### src/rtl/result_ascii_pkg.sv
// result_ascii_pkg
//   Shared definitions for the result-to-ASCII console transmitter:
//   ASCII character codes, the frame length and the transmitter state enum.
package result_ascii_pkg;

    localparam logic [7:0] PLUS  = 8'd43;
    localparam logic [7:0] MINUS = 8'd45;
    localparam logic [7:0] ZERO  = 8'd48;
    localparam logic [7:0] LF    = 8'd10;
    localparam logic [7:0] CH_E  = 8'd69;
    localparam logic [7:0] CH_R  = 8'd82;

    // Every frame is sign/tens/ones/LF or E/R/R/LF.
    localparam int FRAME_LEN = 4;

    // IDLE waits for a result; Bn presents byte n of the frame.
    typedef enum logic [2:0] {
        IDLE = 3'd0,
        B0   = 3'd1,
        B1   = 3'd2,
        B2   = 3'd3,
        B3   = 3'd4
    } tx_state_t;

endpackage

### src/rtl/result_ascii_tx_sum_to_ascii.sv
// sum_to_ascii
//   Purely combinational conversion of a 5-bit two's-complement sum
//   (-16..+15) into three ASCII characters: sign, tens digit, ones digit.
//   Zero is rendered as "+00".
// Ports:
//   sum      in  [4:0]  two's-complement value
//   sign_ch  out [7:0]  '+' for sum>=0, '-' for sum<0
//   tens_ch  out [7:0]  '0' or '1'
//   ones_ch  out [7:0]  '0'..'9'
module sum_to_ascii
    import result_ascii_pkg::*;
(
    input  logic [4:0] sum,
    output logic [7:0] sign_ch,
    output logic [7:0] tens_ch,
    output logic [7:0] ones_ch
);

    logic [5:0] ext;
    logic [5:0] mag;
    logic       ge10;
    logic [5:0] ones_val;

    // The magnitude needs 6 bits: negating -16 in 5 bits would give -16 again.
    assign ext      = {sum[4], sum};
    assign mag      = sum[4] ? (~ext + 6'd1) : ext;
    assign ge10     = (mag >= 6'd10);
    assign ones_val = ge10 ? (mag - 6'd10) : mag;

    assign sign_ch = sum[4] ? MINUS : PLUS;
    assign tens_ch = ZERO + {7'd0, ge10};
    assign ones_ch = ZERO + {2'd0, ones_val};

endmodule

### src/rtl/result_ascii_tx.sv
// result_ascii_tx
//   Output end of the console path: accepts one add/sub result at a time and
//   emits it as a 4-byte ASCII frame ("+07\n", "-16\n", "ERR\n", ...).
// Ports:
//   clk        in            rising-edge clock
//   rst        in            synchronous active-high reset
//   res_valid  in            result offered
//   res_ready  out           result can be accepted (IDLE only)
//   res_sum    in  [4:0]     two's-complement sum
//   res_ovf    in            overflow flag; frame becomes "ERR\n"
//   tx_valid   out           tx_data holds a byte (registered)
//   tx_ready   in            sink takes the byte this cycle
//   tx_data    out [7:0]     ASCII byte, 0 when tx_valid=0 (registered)
//   frame_cnt  out [CNT_W-1:0] completed frames, wraps (registered)
//
// Handshakes: a transfer happens on a rising edge where valid and ready are
// both high. The producer keeps valid and data stable until that edge; valid
// never depends combinationally on ready. res_ready is decoded from state.
module result_ascii_tx
    import result_ascii_pkg::*;
#(
    parameter int CNT_W = 8
) (
    input  logic             clk,
    input  logic             rst,
    input  logic             res_valid,
    output logic             res_ready,
    input  logic [4:0]       res_sum,
    input  logic             res_ovf,
    output logic             tx_valid,
    input  logic             tx_ready,
    output logic [7:0]       tx_data,
    output logic [CNT_W-1:0] frame_cnt
);

    // Current FSM state; kept as a plain register so checkers can bind to it.
    tx_state_t  state;
    tx_state_t  state_next;

    logic [4:0] cap_sum;
    logic       cap_ovf;
    logic [4:0] cap_sum_d;
    logic       cap_ovf_d;

    logic       accept;
    logic       frame_done;
    logic [7:0] data_next;

    logic [7:0] sign_ch;
    logic [7:0] tens_ch;
    logic [7:0] ones_ch;

    assign res_ready = (state == IDLE);

    // The converter looks at the value the capture registers will hold after
    // this edge, so the B0 byte can be registered on the capture edge itself.
    // Mid-frame this is just the held capture, so input changes are ignored.
    assign cap_sum_d = accept ? res_sum : cap_sum;
    assign cap_ovf_d = accept ? res_ovf : cap_ovf;

    sum_to_ascii u_conv (
        .sum     (cap_sum_d),
        .sign_ch (sign_ch),
        .tens_ch (tens_ch),
        .ones_ch (ones_ch)
    );

    always_comb begin
        state_next = state;
        accept     = 1'b0;
        frame_done = 1'b0;
        unique case (state)
            IDLE: begin
                if (res_valid) begin
                    accept     = 1'b1;
                    state_next = B0;
                end
            end
            B0: if (tx_ready) state_next = B1;
            B1: if (tx_ready) state_next = B2;
            B2: if (tx_ready) state_next = B3;
            B3: begin
                if (tx_ready) begin
                    frame_done = 1'b1;
                    state_next = IDLE;
                end
            end
            default: state_next = IDLE;
        endcase
    end

    // Byte to present in the state being entered; 0 when returning to IDLE.
    always_comb begin
        data_next = 8'h00;
        unique case (state_next)
            B0:      data_next = cap_ovf_d ? CH_E : sign_ch;
            B1:      data_next = cap_ovf_d ? CH_R : tens_ch;
            B2:      data_next = cap_ovf_d ? CH_R : ones_ch;
            B3:      data_next = LF;
            default: data_next = 8'h00;
        endcase
    end

    always_ff @(posedge clk) begin
        if (rst) begin
            state     <= IDLE;
            cap_sum   <= '0;
            cap_ovf   <= 1'b0;
            tx_valid  <= 1'b0;
            tx_data   <= 8'h00;
            frame_cnt <= '0;
        end else begin
            state    <= state_next;
            tx_valid <= (state_next != IDLE);
            tx_data  <= data_next;
            if (accept) begin
                cap_sum <= res_sum;
                cap_ovf <= res_ovf;
            end
            if (frame_done) begin
                frame_cnt <= frame_cnt + CNT_W'(1);
            end
        end
    end

endmodule

### config.mk
export PLATFORM = ihp-sg13g2
export DESIGN_NAME = result_ascii_tx
export DESIGN_NICKNAME = d
export VERILOG_FILES = /design/src/rtl/result_ascii_pkg.sv /design/src/rtl/result_ascii_tx_sum_to_ascii.sv /design/src/rtl/result_ascii_tx.sv
export SDC_FILE = /design/constraint.sdc
export NUM_CORES = 1
export LEC_CHECK = 0
export BUFFER_PORTS_ARGS = -buffer_cell sg13g2_buf_2
export CAP_MARGIN = 40
export CORE_MARGIN = 35
export CORE_UTILIZATION = 30
export DETAILED_ROUTE_END_ITERATION = 8
export HOLD_SLACK_MARGIN = 0.08
export PLACE_DENSITY = 0.54
export SYNTH_ARGS = -nofsm -noshare
export SYNTH_HDL_FRONTEND = slang
export SYNTH_SLANG_ARGS = --single-unit
### constraint.sdc
create_clock -name clk -period 2.3 [get_ports clk]
set_input_delay 0 -clock clk [delete_from_list [all_inputs] [get_ports clk]]
set_output_delay 0 -clock clk [all_outputs]
set_load 0.02 [all_outputs]
* After elaboration in Yosys (flattened, before gate mapping)
Index checks and enable logic that the tools add are counted.
W data, S select, Z words.
** Word-level totals
- Logic and storage cells :: 42
- Bits of input ports :: 10
- Bits in latches :: 0
- Bits in registers :: 26
- Memory bits (writable) :: 0
- ROM bits :: 0
- Memories :: 0
- Output and inout bits :: 18
** Operators by class
- Mux-type cells :: 19
- Reduce and logical (&&, ||, !) cells :: 2
- Add/subtract/negate cells :: 5
- Div/mod/pow operators :: 0
- Order comparisons :: 1
- Shift operators :: 0
- Multipliers :: 0
- Equality and inequality tests :: 8
- Bitwise logic cells :: 1
** Operators by type and width (count)
- $pmux W8 S4 :: 1
- $mux W8 :: 3
- $mux W3 :: 6
- $pmux W3 S5 :: 1
- $eq A3 B2 Y1 const B :: 4
- $mux W6 :: 2
- $add A8 B1 Y8 const B :: 1
- $add A6 B1 Y7 const A :: 1
- $add A6 B6 Y7 const A :: 1
- $add A6 B1 Y6 const B :: 1
- $eq A3 B1 Y1 const B :: 2
- $eq A3 B3 Y1 const B :: 2
- $ge A6 B4 Y1 const B :: 1
- $not A6 Y6 :: 1
- $sub A6 B4 Y6 const B :: 1
- $mux W1 :: 5
- $mux W5 :: 1
- $logic_not A3 Y1 :: 1
- $reduce_bool A3 Y1 :: 1

* Logic depth before layout (Yosys ltp)
Gate-level depths: netlist of the first run.
- Word-level depth :: 11
- Gate-level depth with buffers :: 8
- Mapped depth without buffers :: 6

* Cells and area by module
A second synthesis of the first run with hierarchy kept.
** Second synthesis, totals
- Cells, all modules :: 194
- Area total of the unflattened synthesis :: 2931.8 um^2
** Modules (own cells, without submodules)
- result_ascii_tx :: cells each 147, instances 1, area an instance 2532.7 um^2, sequential area each 1273.7 um^2
- sum_to_ascii :: cells each 47, instances 1, area an instance 399.1 um^2, sequential area each 0.0 um^2

* Worst setup path before layout of the first run
Ideal clock, no wire load.
- Kind :: register to register
- From :: register state[1]
- To :: register tx_data[3]
- Period minus slack after synthesis :: 1.158 ns
- Slack :: 1.142 ns
- Arrival time :: 1.031 ns
- Stages on the path, launching flop included :: 9
- Data required time :: 2.174 ns
- Setup time :: 0.126 ns
- Buffers on the path :: 2
- Cell sequence :: dfrbpq_1 > buf_16 > or2_2 > nor2_2 > buf_2 > mux2_1 > a22oi_1 > o21ai_1 > a21oi_1
** Between the ends
- Word-level cells in the longest chain between the ends :: 11
- Elaborated cells between the ends (all ways) :: 30
- Those cells by class :: add/sub (4); order compare (1); eq/ne (8); mux (15); bitwise (1); reduce/logical (1)
** Ends and longest elaborated chain
- start, declared :: RTL line result_ascii_tx.sv:37 : tx_state_t state;
- start signal, assigned :: RTL line result_ascii_tx.sv:113 : state <= state_next;
- $logic_not A3 Y1 :: RTL line result_ascii_tx.sv:72 : unique case (state)
- $mux W1 :: RTL line result_ascii_tx.sv:72
- $mux W5
- $not A6 Y6 :: RTL line result_ascii_tx_sum_to_ascii.sv:26 : assign mag = sum[4] ? (~ext + 6'd1) : ext;
- $add A6 B1 Y6 :: RTL line result_ascii_tx_sum_to_ascii.sv:26
- $mux W6 :: RTL line result_ascii_tx_sum_to_ascii.sv:26
- $sub A6 B4 Y6 / $ge A6 B4 Y1 (equally long branches) :: RTL line result_ascii_tx_sum_to_ascii.sv:28, result_ascii_tx_sum_to_ascii.sv:27
- $mux W6 :: RTL line result_ascii_tx_sum_to_ascii.sv:28 : assign ones_val = ge10 ? (mag - 6'd10) : mag;
- $add A6 B6 Y7 :: RTL line result_ascii_tx_sum_to_ascii.sv:32 : assign ones_ch = ZERO + {2'd0, ones_val};
- $mux W8 :: RTL line result_ascii_tx.sv:98 : B2: data_next = cap_ovf_d ? CH_R : ones_ch;
- $pmux W8 S4 * :: RTL line result_ascii_tx.sv:95 : unique case (state_next)
- end signal, assigned :: RTL line result_ascii_tx.sv:115 : tx_data <= data_next;
- end, declared :: RTL line result_ascii_tx.sv:32 : output logic [7:0] tx_data,
Mark *: on every way between the ends. The rest lies on a longest branch, timed or not.
A chain may end at the register's enable or synchronous reset.

* Final worst setup path of the first run
- From :: register state[1]
- To :: register cap_sum[1]
** Between the ends
- Word-level cells in the longest chain between the ends :: 3
** Ends and longest elaborated chain
- $logic_not A3 Y1 :: RTL line result_ascii_tx.sv:72
- $mux W1 :: RTL line result_ascii_tx.sv:72
- $mux W5
- end signal, assigned :: RTL line result_ascii_tx.sv:117 : cap_sum <= res_sum;
- end, declared :: RTL line result_ascii_tx.sv:40 : logic [4:0] cap_sum;
Every way passes these cells.

==> results of run 1 <==
==> metal layers <==
metal | vias to the layer above | GRT usage
Metal3 | 16 | 0.0508
Metal2 | 563 | 0.0577
Metal4 | 0 | 0
Metal5 | - | 0
Metal1 | 720 | -
==> worst max-delay path: cells and delay by family (launching register included) <==
| kind | cells | cell delay [ns] |
|---|---|---|
| AO/OA/AOI/OAI | 1 | 0.06 |
| AND/OR/NAND/NOR | 3 | 0.37 |
| buffers and inverters | 3 | 0.68 |
| flip-flops | 1 | 0.21 |
==> cell families after synthesis <==
logic type / share of synthesized area
buf+inv: 0.0836
other cells: 0.00527
xor+xnor: 0.0527
simple gates: 0.270
mux: 0.0198
flops: 0.444
compound gates: 0.124
==> placed cells by master (no fill, tap or decap), drive strengths merged <==
master / n
nor2b: 7
and4: 1
tielo: 1
a22oi: 3
nand3: 9
or2: 2
nand2: 14
o21ai: 15
a221oi: 2
a21oi: 16
dfrbpq: 25
xnor2: 4
inv: 13
mux2: 3
nor2: 25
nor3: 6
xor2: 6
nand4: 5
and2: 2
or3: 1
buf: 39
nand3b: 2
tiehi: 25
nor4: 1
nand2b: 10
dlygate4sd3: 5
==> power breakdown <==
group | internal [mW] | switching, mW | total, mW
sequential | 0.619 | 0.0104 | 0.630
combinational | 0.0593 | 0.0890 | 0.148
clock | 0.0844 | 0.0977 | 0.182
total | 0.763 | 0.197 | 0.960
==> sequential cells by signal, summed over array words and instances (netlist names) <==
signal     flops
tx_valid       1
state          3
frame_cnt      8
cap_sum        5
cap_ovf        1
tx_data        7
==> final timing paths <==
check | cells after the start | slack, ns | to | from
setup / recovery | 7 | 0.87 | cap_sum[1] | state[1]
setup reg to reg | 7 | 0.87 | cap_sum[1] | state[1]
hold / removal | 4 | 0.12 | frame_cnt[1] | tx_ready
hold reg to reg | 2 | 0.33 | cap_sum[2] | cap_sum[2]
==> area by class of cell <==
cell class	instances	area, sq um
Inverter	10	54.4
Fill cell	578	5450
Tie cell	26	189
Clock buffer	5	72.6
Timing Repair Buffer	39	376
Multi-Input combinational cell	134	1290
Sequential cell	25	1220
Clock inverter	3	16.3
==> per-stage QoR <==
step,hold slack (ns),util,setup slack (ns)
CTS,0.103,0.371,0.851
global route,0.127,0.371,0.768
finish,0.117,0.371,0.867
floorplan,0.106,-,1.14
detailed placement,0.164,0.352,0.895
global placement,0.168,0.352,0.957
==> timing repair <==
action,CTS,global route
hold endpoints to repair,6,0
hold buffers,5,0
resized for setup,0,0
setup buffers,0,0
==> impl_metrics.env, run 1 <==
export IMPL_port_buffer_count=26
export IMPL_final_min_period_over_clock_period=0.623
export IMPL_clkLatencyLatePin_ns=0.20
export IMPL_worstPathCellList="buf_1 -> or2_2 -> nor2_2 -> buf_1 -> nand2_1 -> a21oi_1 -> dlygate4sd3_1"
export IMPL_final_antenna_net_count=0
export IMPL_dpl_cell_count=229
export IMPL_root_buffer_cell="buf_4"
export IMPL_top_layer_used="Metal4"
export IMPL_clock_pin_slew_reported_for_the_worst_setup_and_hold_paths_after_clock_tree_synthesis_ns=0.05
export IMPL_tap_cell_count=0
export IMPL_synth_top_area_cell="dfrbpq_1"
export IMPL_synthTopCellsByCount="dfrbpq_1 (25), nor2_1 (23), a21oi_1 (16)"
export IMPL_metal2_length_um=2600
export IMPL_area_growth_syn_to_layout_pct=16.8
export IMPL_initial_core_util=0.318
export IMPL_finalCriticalPeriod_ns=1.43
export IMPL_yosys_top_cells_area="dfrbpq_1 (44%), nor2_1 (6.1%), a21oi_1 (5.3%)"
export IMPL_synth_lib_cells_used_distinct=31
export IMPL_post_dp_cell_area_sq_um=3050
export IMPL_cp_slowest_cell="dlygate4sd3_1"
export IMPL_number_of_register_bits_inferred_by_synthesis=25
export IMPL_cellLeakagePower_nw=348
export IMPL_predominant_post_synthesis_flop_cell="dfrbpq_1"
export IMPL_cts_sinks=25
export IMPL_insertedDiodeCount=0
export IMPL_synth_area_sq_um=2760
export IMPL_placement_rows=24
export IMPL_globalRoute_totalOverflow=0
export IMPL_cts_root_to_sink_buffers=2
export IMPL_drv_fanout=0
export IMPL_tritoncts_clock_tree="done"
export IMPL_cellPowerDensity_nw_per_um2=298
export IMPL_status="complete, no violations"
export IMPL_die_w_um=166
export IMPL_pin_count_of_the_biggest_net_entering_global_routing=9
export IMPL_antenna_violations_before_repair=0
export IMPL_yosys_cell_count_top_type="dfrbpq_1"
export IMPL_cts_htree_levels=2
export IMPL_dr_wl_metal3_um=2670
export IMPL_synth_seq_area_share=0.444
export IMPL_place_congestion=0.492
export IMPL_die_y_um=166
export IMPL_power_mw=0.960
export IMPL_startpoint_type="flop"
export IMPL_cap_viol_max_count=0
export IMPL_grt_setup_unrepaired="no"
export IMPL_vdd_drop_max_v=0.00352
export IMPL_dp_hpwl_um=4380
export IMPL_netlist_instances=180
export IMPL_first_pass_iters=4
export IMPL_design_final_nets=251
export IMPL_grt_first_pass_wirelength_um=8450
export IMPL_worstMarginPinSlew_ns=0.255
export IMPL_drcViolationCount=0
export IMPL_fmax_mhz=698
export IMPL_metal4_wirelength_um=102
export IMPL_critical_path_peak_fanout=8
export IMPL_setup_worst_path_class="reg -> reg"
export IMPL_synth_largest_type_area_fraction=0.444
export IMPL_floorplan_io_pins=28
export IMPL_fin_tns_setup_ns=0
export IMPL_worst_ep_arrival_time_ns=1.52
export IMPL_final_max_slew_viol_count=0
export IMPL_critical_path_required_ns=2.38
export IMPL_finalNonFillerCells=242
export IMPL_post_drt_wl_per_cell_um=22.2
export IMPL_cts_made_buffers=5
export IMPL_vias=1299
export IMPL_core_area_sq_um=8670
export IMPL_gr_usage_all_layers=0.0270
export IMPL_finalInstanceArea_sq_um=3220
export IMPL_slew_limit_headroom=0.898
export IMPL_synthesis_yosys_warnings=1
export IMPL_max_stage_delay_ns=0.37
export IMPL_number_of_global_route_vias_before_repair=1365
export IMPL_postSynthAreaPerCell_sq_um=15.3
export IMPL_class_of_the_tightest_hold_or_removal_check="in -> reg"
export IMPL_die_area_sq_um=27500
export IMPL_drive_gt1_frac=0.145
export IMPL_first_iter_violations=26
export IMPL_finalSetupViolations=0
export IMPL_finClkSkew_ns=0.00811
export IMPL_avgViaCountPerCell=5.37
export IMPL_crit_path_frequent_cell="buf_1"
export IMPL_drt_wl_total_um=5370
export IMPL_critical_path_endpoint_type="flop"
export IMPL_finalHoldViolCount=0
(Power assumes the default switching activity.)
==> run 2, diff against run 1 <==
Settings changed: PLACE_DENSITY 0.54 to 0.56.
Clock period 2.3 ns to 1.17 ns, I/O delays scaled along.
==> impl_metrics.env, run 2 (synthesis gave the netlist of run 1 again) <==
export IMPL_worst_r2r_startpoint="state[1]"
export IMPL_largest_registers="frame_cnt (8), tx_data (7), cap_sum (5)"
export IMPL_pin_count_of_the_biggest_net_entering_global_routing=9
export IMPL_tap_cell_count=0
export IMPL_setup_worst_path_class="reg -> reg"
export IMPL_drcViolationCount=0
export IMPL_finalInstanceArea_sq_um=3460
export IMPL_vias=1434
export IMPL_port_buffer_count=26
export IMPL_gr_usage_all_layers=0.0277
export IMPL_die_w_um=166
export IMPL_number_of_global_route_vias_before_repair=1414
export IMPL_worstMarginPinSlew_ns=0.221
export IMPL_critical_path_peak_fanout=4
export IMPL_critical_path_endpoint_type="flop"
export IMPL_antenna_violations_before_repair=0
export IMPL_finalSetupViolations=0
export IMPL_design_final_nets=275
export IMPL_critical_path_required_ns=1.24
export IMPL_worst_ep_arrival_time_ns=1.21
export IMPL_class_of_the_tightest_hold_or_removal_check="in -> reg"
export IMPL_floorplan_io_pins=28
export IMPL_layout_cells_most_common_list="buf_2 (28), buf_1 (27), tiehi (25), dfrbpq_1 (23), nor2_1 (19)"
export IMPL_globalRoute_totalOverflow=0
export IMPL_vdd_drop_max_v=0.00372
export IMPL_drive_gt1_frac=0.184
export IMPL_first_pass_iters=4
export IMPL_finalHoldViolCount=0
export IMPL_post_drt_wl_per_cell_um=21.6
export IMPL_avgViaCountPerCell=5.39
export IMPL_die_area_sq_um=27500
export IMPL_core_area_sq_um=8670
export IMPL_clkLatencyLatePin_ns=0.20
export IMPL_worst_hold_startpoint="res_sum[4]"
export IMPL_cts_sinks=25
export IMPL_initial_core_util=0.318
export IMPL_slew_limit_headroom=0.912
export IMPL_area_growth_syn_to_layout_pct=25.6
export IMPL_dr_wl_metal3_um=2760
export IMPL_hold_depth=4
export IMPL_fin_tns_setup_ns=0
export IMPL_max_stage_delay_ns=0.23
export IMPL_metal2_length_um=2920
export IMPL_cts_made_buffers=5
export IMPL_finClkSkew_ns=0.00910
export IMPL_grt_setup_unrepaired="yes"
export IMPL_metal4_wirelength_um=64
export IMPL_cap_viol_max_count=0
export IMPL_cellPowerDensity_nw_per_um2=561
export IMPL_first_iter_violations=41
export IMPL_r2r_end="tx_data[3]"
export IMPL_fmax_mhz=880
export IMPL_layout_commonest_cell="buf_2"
export IMPL_cts_root_to_sink_buffers=2
export IMPL_drv_fanout=0
export IMPL_timing_critical_path_max_delay_family="simple AND/OR/NAND/NOR gates"
export IMPL_worstPathCellList="or2_2 -> nor2_2 -> mux2_2 -> buf_2 -> a22oi_1 -> o21ai_1 -> a21oi_1"
export IMPL_die_y_um=166
export IMPL_top_register="frame_cnt"
export IMPL_drt_wl_total_um=5740
export IMPL_cts_htree_levels=2
export IMPL_worst_hold_endpoint="tx_data[2]"
export IMPL_status="complete, no violations"
export IMPL_final_max_slew_viol_count=0
export IMPL_worstRegToRegCells=7
export IMPL_largest_register_ffs=8
export IMPL_final_antenna_net_count=0
export IMPL_cellLeakagePower_nw=336
export IMPL_dp_hpwl_um=4550
export IMPL_place_congestion=0.496
export IMPL_final_min_period_over_clock_period=0.971
export IMPL_critical_path_n_buffers_inverters=1
export IMPL_post_dp_cell_area_sq_um=3140
export IMPL_rrSetupSlack_ns=0.03
export IMPL_startpoint_type="flop"
export IMPL_tritoncts_clock_tree="done"
export IMPL_power_mw=1.94
export IMPL_grt_first_pass_wirelength_um=8630
export IMPL_placement_rows=24
export IMPL_cp_slowest_cell="mux2_2"
export IMPL_finalCriticalPeriod_ns=1.14
export IMPL_insertedDiodeCount=0
export IMPL_root_buffer_cell="buf_4"
export IMPL_clock_pin_slew_reported_for_the_worst_setup_and_hold_paths_after_clock_tree_synthesis_ns=0.05
[run 2: changes by cell type in the layout (fill, tap and decap cells not counted), moves of 2 or more]
cell and delta:
mux2_1 -2, buf_1 +19, dfrbpq_1 -2, mux2_2 +2
dfrbpq_2 +2, nor2_2 +4, nor2_1 -4, buf_2 +2
[run 2: tightest hold or removal path: stages]
cell,delay [ns]
buf_2,0.09
a22oi_1,0.07
a21oi_1,0.11
o21ai_1,0.06
[run 2: how the worst max path moves through the flow]
| stage | startpoint | end | slack, ns | depth (start not counted) |
|---|---|---|---|---|
| 4_1_cts | state[1] | tx_data[2] | 0.001 | 6 |
| 3_5_place_dp | state[1] | tx_data[2] | 0.03 | 6 |
| 6_report | state[1] | tx_data[3] | 0.03 | 7 |
| 2_1_floorplan | state[1] | tx_data[3] | 0.01 | 8 |
| 3_3_place_gp | state[1] | tx_data[2] | 0.03 | 6 |
| 5_1_grt | state[1] | tx_data[3] | -0.02 | 7 |
[run 2: layout make-up]
type,count,area [sq um]
Fill cell,580,5200
Multi-Input combinational cell,134,1320
Sequential cell,25,1230
Timing Repair Buffer,63,586
Tie cell,26,189
Clock buffer,5,72.6
Inverter,10,54.4
Clock inverter,3,16.3
[run 2: where the power goes]
part | internal [mW] | total [mW] | switching, mW
sequential | 1.22 | 1.24 | 0.0232
combinational | 0.153 | 0.343 | 0.190
clock | 0.166 | 0.357 | 0.190
total | 1.54 | 1.94 | 0.404
[run 2: repair_timing]
| action | CTS | global route |
|---|---|---|
| setup buffers | 0 | 11 |
| gates resized for setup | 0 | 15 |
| hold endpoints to repair | 9 | 0 |
| hold buffers | 6 | 0 |
| endpoints found under the setup margin | 0 | 8 |
[run 2: metal layers]
layer | vias up | part of all wire | GRT usage
Metal3 | 16 | 0.48 | 0.0502
Metal5 | - | 0 | 0
Metal2 | 647 | 0.51 | 0.0616
Metal4 | 0 | 0.011 | 0
Metal1 | 771 | - | -
[run 2: metrics by stage]
step	util	worst slack (ns)	std cells	hold WS, ns
after global placement	0.362	0.0254	241	0.205
after detailed placement	0.362	0.0304	241	0.205
after global routing	0.399	-0.0158	266	0.195
after floorplan	-	0.0123	204	0.106
final	0.399	0.0337	266	0.174
after CTS	0.384	0.00126	255	0.166
